**config.mk**
```make
export PLATFORM = ihp-sg13g2
export DESIGN_NAME = stopwatch_ctrl
export DESIGN_NICKNAME = d
export VERILOG_FILES = /design/src/rtl/stopwatch_pkg.sv /design/src/rtl/stopwatch_ctrl_btn_sync_edge.sv /design/src/rtl/stopwatch_ctrl.sv
export SDC_FILE = /design/constraint.sdc
export NUM_CORES = 1
export LEC_CHECK = 0
export BUFFER_PORTS_ARGS = -buffer_cell sg13g2_buf_4
export CAP_MARGIN = 20
export CORE_UTILIZATION = 40
export CTS_CLUSTER_DIAMETER = 200
export DETAILED_ROUTE_END_ITERATION = 6
export PLACE_DENSITY_LB_ADDON = 0.15
export SYNTH_ARGS = -nofsm -noshare
export SYNTH_HDL_FRONTEND = slang
export SYNTH_SLANG_ARGS = --single-unit
```
**constraint.sdc**
```tcl
create_clock -name clk -period 3.2 [get_ports clk]
set_clock_uncertainty 0.05 [all_clocks]
set_input_delay 0.48 -clock clk [delete_from_list [all_inputs] [get_ports clk]]
set_output_delay 0.48 -clock clk [all_outputs]
set_load 0.005 [all_outputs]
```
**src/rtl/stopwatch_pkg.sv**
```systemverilog
// Shared state encodings, default clocking and width helper for the stopwatch
// run/mode controller.
package stopwatch_pkg;

   localparam int STATE_W     = 3;
   localparam int DEF_CLK_HZ  = 50000000;
   localparam int DEF_TICK_HZ = 10;

   typedef enum logic [STATE_W-1:0] {
      IDLE     = 3'd0,
      RUN_UP   = 3'd1,
      RUN_DOWN = 3'd2,
      PAUSED   = 3'd3,
      EXPIRED  = 3'd4
   } state_e;

   // Bits needed to hold 0..n-1; never narrower than one bit.
   function automatic int clog2(input int n);
      int w;
      w = 1;
      while ((1 << w) < n) begin
         w = w + 1;
      end
      return w;
   endfunction

endpackage

```
**src/rtl/stopwatch_ctrl_btn_sync_edge.sv**
```systemverilog
// Button conditioner: metastability synchronizer followed by a registered
// rising-edge detector that emits a one-cycle press pulse.
module btn_sync_edge
   import stopwatch_pkg::*;
#(
   parameter int SYNC_STAGES = 2
) (
   input  logic clk,
   input  logic reset,
   input  logic btn_in,
   output logic press_pulse
);

   logic [SYNC_STAGES-1:0] sync_q;
   logic                   hist_q;
   logic                   press_q;

   // Flops preset high so a button held through reset release is not a press.
   always_ff @(posedge clk or negedge reset) begin
      if (!reset) begin
         sync_q  <= {SYNC_STAGES{1'b1}};
         hist_q  <= 1'b1;
         press_q <= 1'b0;
      end else begin
         sync_q  <= {sync_q[SYNC_STAGES-2:0], btn_in};
         hist_q  <= sync_q[SYNC_STAGES-1];
         press_q <= sync_q[SYNC_STAGES-1] & ~hist_q;
      end
   end

   assign press_pulse = press_q;

endmodule

```
**src/rtl/stopwatch_ctrl.sv**
```systemverilog
// Stopwatch run/mode controller: button conditioning, tenth-second prescaler,
// run/pause/expire sequencing and expired-display flashing.
module stopwatch_ctrl
   import stopwatch_pkg::*;
#(
   parameter int CLK_HZ      = DEF_CLK_HZ,
   parameter int TICK_HZ     = DEF_TICK_HZ,
   parameter int FLASH_TICKS = 5,
   parameter int SYNC_STAGES = 2
) (
   input  logic               clk,
   input  logic               reset,
   input  logic               start,
   input  logic               stop,
   input  logic               clear,
   input  logic               countdown,
   input  logic               time_zero,
   input  logic               time_max,
   output logic               cnt_en,
   output logic               cnt_down,
   output logic               cnt_clr,
   output logic               tick_10hz,
   output logic               display_blank,
   output logic               running,
   output logic               expired,
   output logic [STATE_W-1:0] state
);

   localparam int DIV = CLK_HZ / TICK_HZ;
   localparam int PW  = clog2(DIV);
   localparam int FW  = clog2(FLASH_TICKS);
   localparam logic [PW-1:0] PRESC_LAST = PW'(DIV - 1);
   localparam logic [FW-1:0] FLASH_LAST = FW'(FLASH_TICKS - 1);

   logic          start_p, stop_p, clear_p;
   state_e        state_q, state_d;
   logic [PW-1:0] presc_q, presc_d;
   logic [FW-1:0] flash_cnt_q, flash_cnt_d;
   logic          flash_phase_q, flash_phase_d;
   logic          cnt_clr_q, cnt_clr_d;
   logic          blank_q, blank_d;
   logic          running_q, running_d;
   logic          expired_q, expired_d;

   btn_sync_edge #(.SYNC_STAGES(SYNC_STAGES)) u_start (
      .clk(clk), .reset(reset), .btn_in(start), .press_pulse(start_p));
   btn_sync_edge #(.SYNC_STAGES(SYNC_STAGES)) u_stop (
      .clk(clk), .reset(reset), .btn_in(stop), .press_pulse(stop_p));
   btn_sync_edge #(.SYNC_STAGES(SYNC_STAGES)) u_clear (
      .clk(clk), .reset(reset), .btn_in(clear), .press_pulse(clear_p));

   // Next-state, prescaler, flash and step-command logic.
   always_comb begin
      state_d       = state_q;
      cnt_clr_d     = 1'b0;
      presc_d       = presc_q;
      flash_cnt_d   = flash_cnt_q;
      flash_phase_d = flash_phase_q;
      tick_10hz     = (presc_q == PRESC_LAST) &&
                      (state_q inside {RUN_UP, RUN_DOWN, EXPIRED});
      cnt_en        = tick_10hz &&
                      (((state_q == RUN_UP) && !time_max) ||
                       ((state_q == RUN_DOWN) && !time_zero));
      cnt_down      = (state_q == RUN_DOWN);

      // Clear beats stop, which beats start; a stop pulse swallows a same-cycle start.
      if (clear_p) begin
         state_d   = IDLE;
         cnt_clr_d = 1'b1;
      end else if (stop_p) begin
         case (state_q)
            RUN_UP, RUN_DOWN: state_d = PAUSED;
            EXPIRED:          state_d = IDLE;
            default:          state_d = state_q;
         endcase
      end else begin
         case (state_q)
            IDLE, PAUSED: begin
               if (start_p && !countdown && !time_max) begin
                  state_d = RUN_UP;
               end else if (start_p && countdown && !time_zero) begin
                  state_d = RUN_DOWN;
               end else begin
                  state_d = state_q;
               end
            end
            RUN_UP:   state_d = (tick_10hz && time_max) ? PAUSED : RUN_UP;
            RUN_DOWN: state_d = time_zero ? EXPIRED : RUN_DOWN;
            EXPIRED:  state_d = EXPIRED;
            default:  state_d = IDLE;
         endcase
      end

      case (state_q)
         IDLE:                      presc_d = {PW{1'b0}};
         PAUSED:                    presc_d = presc_q;
         RUN_UP, RUN_DOWN, EXPIRED: presc_d = (presc_q == PRESC_LAST) ? {PW{1'b0}}
                                                                      : presc_q + PW'(1'b1);
         default:                   presc_d = {PW{1'b0}};
      endcase

      // Expiry always opens with a visible half-period.
      if ((state_d == EXPIRED) && (state_q != EXPIRED)) begin
         flash_cnt_d   = {FW{1'b0}};
         flash_phase_d = 1'b1;
      end else if ((state_q == EXPIRED) && tick_10hz) begin
         if (flash_cnt_q == FLASH_LAST) begin
            flash_cnt_d   = {FW{1'b0}};
            flash_phase_d = ~flash_phase_q;
         end else begin
            flash_cnt_d   = flash_cnt_q + FW'(1'b1);
            flash_phase_d = flash_phase_q;
         end
      end else if (state_q != EXPIRED) begin
         flash_cnt_d   = {FW{1'b0}};
         flash_phase_d = 1'b0;
      end else begin
         flash_cnt_d   = flash_cnt_q;
         flash_phase_d = flash_phase_q;
      end

      blank_d   = (state_d == EXPIRED) && !flash_phase_d;
      running_d = (state_d == RUN_UP) || (state_d == RUN_DOWN);
      expired_d = (state_d == EXPIRED);
   end

   // State, counters and registered outputs.
   always_ff @(posedge clk or negedge reset) begin
      if (!reset) begin
         state_q       <= IDLE;
         presc_q       <= {PW{1'b0}};
         flash_cnt_q   <= {FW{1'b0}};
         flash_phase_q <= 1'b0;
         cnt_clr_q     <= 1'b0;
         blank_q       <= 1'b0;
         running_q     <= 1'b0;
         expired_q     <= 1'b0;
      end else begin
         state_q       <= state_d;
         presc_q       <= presc_d;
         flash_cnt_q   <= flash_cnt_d;
         flash_phase_q <= flash_phase_d;
         cnt_clr_q     <= cnt_clr_d;
         blank_q       <= blank_d;
         running_q     <= running_d;
         expired_q     <= expired_d;
      end
   end

   assign state         = state_q;
   assign cnt_clr       = cnt_clr_q;
   assign display_blank = blank_q;
   assign running       = running_q;
   assign expired       = expired_q;

endmodule

```
; After elaboration in Yosys (flattened, before gate mapping)
; Cells that the tools add are included.
; W data, S select, Z words.
[classes]
n_addsub = 2
mul = 0
n_div = 0
magnitude_cmp = 0
eq_ne = 10
shifts = 0
muxes = 19
n_bitwise = 7
n_reduce_logical = 24
[op_table]
columns = op, count
row1 = $pmux W23 S2, 1
row2 = $mux W3, 9
row3 = $add A23 B1 Y23 const B, 1
row4 = $eq A23 B23 Y1 const B, 1
row5 = $mux W23, 1
row6 = $logic_and A1 B1 Y1, 12
row7 = $pmux W3 S4, 1
row8 = $eq A3 B2 Y1 const B, 3
row9 = $eq A3 B3 Y1 const B, 3
row10 = $eq A3 B1 Y1 const B, 2
row11 = $pmux W3 S2, 1
row12 = $reduce_bool A3 Y1, 2
row13 = $mux W1, 5
row14 = $logic_not A1 Y1, 4
row15 = $not A1 Y1, 4
row16 = $reduce_or A2 Y1, 2
row17 = $add A3 B1 Y3 const B, 1
row18 = $and A1 B1 Y1, 3
row19 = $logic_not A3 Y1, 1
row20 = $ne A3 B3 Y1 const B, 1
row21 = $reduce_or A3 Y1, 1
row22 = $logic_or A1 B1 Y1, 2
row23 = $mux W2, 1
[totals]
ff_bits = 46
latch_bits = 0
ramBits = 0
romBits = 0
inputBits = 8
output_inout_bits = 10
mem_count = 0

; Logic depth before layout (Yosys ltp)
[depth]
word_depth = 13
ltp_mapped = 8

; Modules after synthesis
; A second synthesis with hierarchy kept.
[unflattened]
cells_unflattened = 264
area_unflattened_um2 = 4419.9
[modules_own_cells]
columns = module, n_inst, cells_per_inst, area_per_inst_um2, seq_area_each_um2
row1 = stopwatch_ctrl, 1, 246, 3777.6, 1665.6
row2 = btn_sync_edge, 3, 6, 214.1, 196.0

; Worst setup path before layout
; No wires, ideal clock.
[synth_timing]
path_kind = register to output
start = reg state_q[2] (netlist: state[2])
end = out tick_10hz
arrival_ns = 0.906
required_ns = 2.670
setup_slack_ns = 1.764
stages_incl_launch_ff = 6
cell_sequence = dfrbpq_1 nand2b_1 a21oi_1 a21oi_1 buf_1 nor2_1
[synth_between]
elab_chain_len = 3
[synth_rtl]
columns = item, line_no
row1 = start: declaration, stopwatch_ctrl.sv:36  ; state_e state_q, state_d;
row2 = start signal: assignment, stopwatch_ctrl.sv:139  ; state_q <= state_d;
row3 = $eq A3 B1 Y1 (tied with other cells), stopwatch_ctrl.sv:60  ; (state_q inside {RUN_UP, RUN_DOWN, EXPIRED});
row4 = $reduce_bool A3 Y1 *, stopwatch_ctrl.sv:60
row5 = $logic_and A1 B1 Y1 *, stopwatch_ctrl.sv:59  ; tick_10hz = (presc_q == PRESC_LAST) &&
row6 = end: declaration, stopwatch_ctrl.sv:22  ; output logic tick_10hz,
; Mark *: on every way between the ends. The rest lies on a longest branch, timed or not.

; Worst setup path in the final report
[layout_timing]
start = reg presc_q[18]
end = out cnt_en
[layout_between]
elab_chain_len = 3
[layout_rtl]
columns = item, line_no
row1 = start: declaration, stopwatch_ctrl.sv:37  ; logic [PW-1:0] presc_q, presc_d;
row2 = start signal: assignment, stopwatch_ctrl.sv:131  ; presc_q <= {PW{1'b0}};
row3 = start signal: assignment, stopwatch_ctrl.sv:140  ; presc_q <= presc_d;
row4 = $eq A23 B23 Y1, stopwatch_ctrl.sv:59
row5 = $logic_and A1 B1 Y1, stopwatch_ctrl.sv:59
row6 = $logic_and A1 B1 Y1, stopwatch_ctrl.sv:61  ; cnt_en = tick_10hz &&
row7 = end: declaration, stopwatch_ctrl.sv:19  ; output logic cnt_en,
; No other way between the ends.

==> results.sh <==
export IMPL_status="finished clean"
export IMPL_avgSynthCellArea_sq_um=16.2
export IMPL_die_w_microns=137
export IMPL_numCtsBuffers=9
export IMPL_critical_path_max_fanout=6
export IMPL_drtIter0Drc=98
export IMPL_synth_nets=268
export IMPL_cp_end_kind="output pin"
export IMPL_synth_area_top_cells="dfrbpq_1 (54%), o21ai_1 (8.4%), nand2_1 (4.5%)"
export IMPL_reg2reg_slack_ps=1480
export IMPL_drcViolationCount=0
export IMPL_rsz0062_at_grt="false"
export IMPL_setup_tns_ps=0
export IMPL_initial_utilization_pct=42.0
export IMPL_yosysTopAreaCell="dfrbpq_1"
export IMPL_drv_fanout=0
export IMPL_drive_gt1_share_pct=9.46
export IMPL_nets=304
export IMPL_grt_max_degree=9
export IMPL_setup_viol=0
export IMPL_synth_seq_cells=46
export IMPL_num_rows=26
export IMPL_comb_power_share_pct=13.4
export IMPL_wl_mm=6.85
export IMPL_pwr_share_seq_pct=67.7
export IMPL_cts_resized=0
export IMPL_cts_sinks=46
export IMPL_grtUsageTotal_pct=5.30
export IMPL_syn_area_sq_mm=0.00420
export IMPL_synth_common_cells="dfrbpq_1 (46), o21ai_1 (39), nand2_1 (26), nor2_1 (19), a21oi_1 (16)"
export IMPL_cts_hold_buf=0
export IMPL_max_slew_margin_pct=86.0
export IMPL_synthDominantCellAreaShare_pct=53.7
export IMPL_synth_seq_area_share_pct=53.7
export IMPL_ir_drop_mv=1.72
export IMPL_period_needed_ps=2070
export IMPL_overflow=0
export IMPL_clkSlewWorstSetupHoldPaths_ps=50
export IMPL_gp_congestion=0.451
export IMPL_synth_warnings=1
export IMPL_stdcell_area_sq_mm=0.00463
export IMPL_clk_path_buf_depth=2
export IMPL_maxSlewViolCount=0
export IMPL_max_clock_freq_ghz=0.482
export IMPL_coreArea_sq_mm=0.0100
export IMPL_power_density_mw_per_mm2=265
export IMPL_intPower_uw=983
export IMPL_h_tree_depth=3
export IMPL_hp_class="flop to flop"
export IMPL_antenna_found_initial=0
export IMPL_cp_data_arrival_time_ps=1540
export IMPL_final_hold_viol_count=0
export IMPL_wire_per_inst_microns=23.1
export IMPL_yosysMostFrequentCell="dfrbpq_1"
export IMPL_cap_violations=0
export IMPL_dieArea_sq_mm=0.0189
export IMPL_ys_types=27
export IMPL_p_clk_share_pct=18.9
export IMPL_dpl_cell_area_sq_mm=0.00449
export IMPL_cts_tree="built"
export IMPL_ant_nets=0
export IMPL_pin_count=18
export IMPL_vias=1935
export IMPL_criticalPathCategory="flop to output pin"
export IMPL_p_leak_uw=0.359
export IMPL_switching_share_pct=19.8
export IMPL_syn_to_final_growth_pct=10.2
export IMPL_worst_ep_required_time_ps=2670
export IMPL_dieHeight_microns=137
export IMPL_synth_cells=260
export IMPL_cts_root_buffer_cell="buf_4"
export IMPL_ys_flop_type="dfrbpq_1"
export IMPL_cp_start_kind="flop"
export IMPL_grt_first_pass_wirelength_mm=11.6
export IMPL_finalPower_uw=1230
export IMPL_switchingPower_uw=243
export IMPL_cts_setup_buffers=0
export IMPL_grt_pass1_vias=1937
export IMPL_dp_hpwl_mm=5.04
export IMPL_diodes=0
export IMPL_tap_cells=0
export IMPL_drtPass1Iterations=4
export IMPL_post_drt_via_cell_ratio=6.54
export IMPL_portBuffers=17
export IMPL_finalCritPeriodShare_pct=64.8
export IMPL_worst_pin_slew_ps=352
export IMPL_clock_latency_ps=230
==> worst max-delay path, cell delays in order, from the launching register on <==
cell	delay [ps]
dfrbpq_1	250
nand4_1	140
nor4_1	270
nand3_1	310
nor3_1	200
buf_4	140
==> area by class of cell <==
cell class                      count  area (sq um)
Sequential cell                    46          2250
Multi-Input combinational cell    192          1790
Timing Repair Buffer               34           370
Inverter                           13          70.8
Clock buffer                        9           131
Clock inverter                      2          10.9
Fill cell                         581          5370
==> cell families (layout without fill, tap and decap cells) <==
family,Yosys count,in the layout,synth area share [%]
AND/OR/NAND/NOR,124,124,26.7
XOR/XNOR,4,4,1.38
flip-flops,46,46,53.7
AO/OA/AOI/OAI,64,64,14.6
buffers and inverters,22,58,3.63
==> through the flow <==
stage	util [%]	hold slack [ps]	worst slack, ps	std cells
3_3_place_gp	44.9	135	1450	285
6_report	46.3	146	1130	296
5_1_grt	46.3	149	1000	296
4_1_cts	46.3	146	1140	296
3_5_place_dp	44.9	134	1410	285
2_1_floorplan	-	134	1760	260
==> power by group through the flow <==
stage                     Clock, uW  Combinational, uW  Sequential, uW
after global routing            262                184             832
after CTS                       240                165             830
after global placement            0                164             839
final                           232                165             830
after floorplan                   0                107             836
after detailed placement          0                164             840
==> worst paths after layout <==
| path | from | endpoint | cells after the start |
|---|---|---|---|
| min | u_stop.sync_q[0] | u_stop.sync_q[1] | 0 |
| max | presc_q[18] | cnt_en | 5 |
| min in group asynchronous | reset | presc_q[3] | 1 |
| max reg2reg | state[1] | presc_q[19] | 9 |
| min reg2reg | u_stop.sync_q[0] | u_stop.sync_q[1] | 0 |
| max in group asynchronous | reset | presc_q[14] | 4 |
==> layout by cell type (no fill, tap or decap) <==
master,n
buf_4,26
and4_1,2
xor2_1,1
dfrbpq_1,46
or2_1,4
nor3_1,10
nand2_1,26
xnor2_1,3
a22oi_1,2
and3_1,1
nand4_1,11
buf_1,17
and2_1,4
nand3_1,11
nor4_2,1
a221oi_1,2
nor4_1,7
nor2b_1,11
a21oi_1,16
nand2_2,1
o21ai_1,39
inv_1,15
nor2_1,19
nand2b_1,11
nand3b_1,5
a21o_1,5
==> layer usage <==
metal   routed length [microns]  vias up  track usage [%]
Metal1                        -     1017                -
Metal2                     3650      888             13.7
Metal3                     3110       30             8.22
Metal4                       87        0                0
Metal5                        0        -                0
==> state kept, by name, indices dropped and copies added (netlist names), 2 cells and up <==
register and cells:
flash_cnt_q 3, presc_q 23, state 3, u_clear.sync_q 2
u_start.sync_q 2, u_stop.sync_q 2
Power figures use the tool's default switching activity.
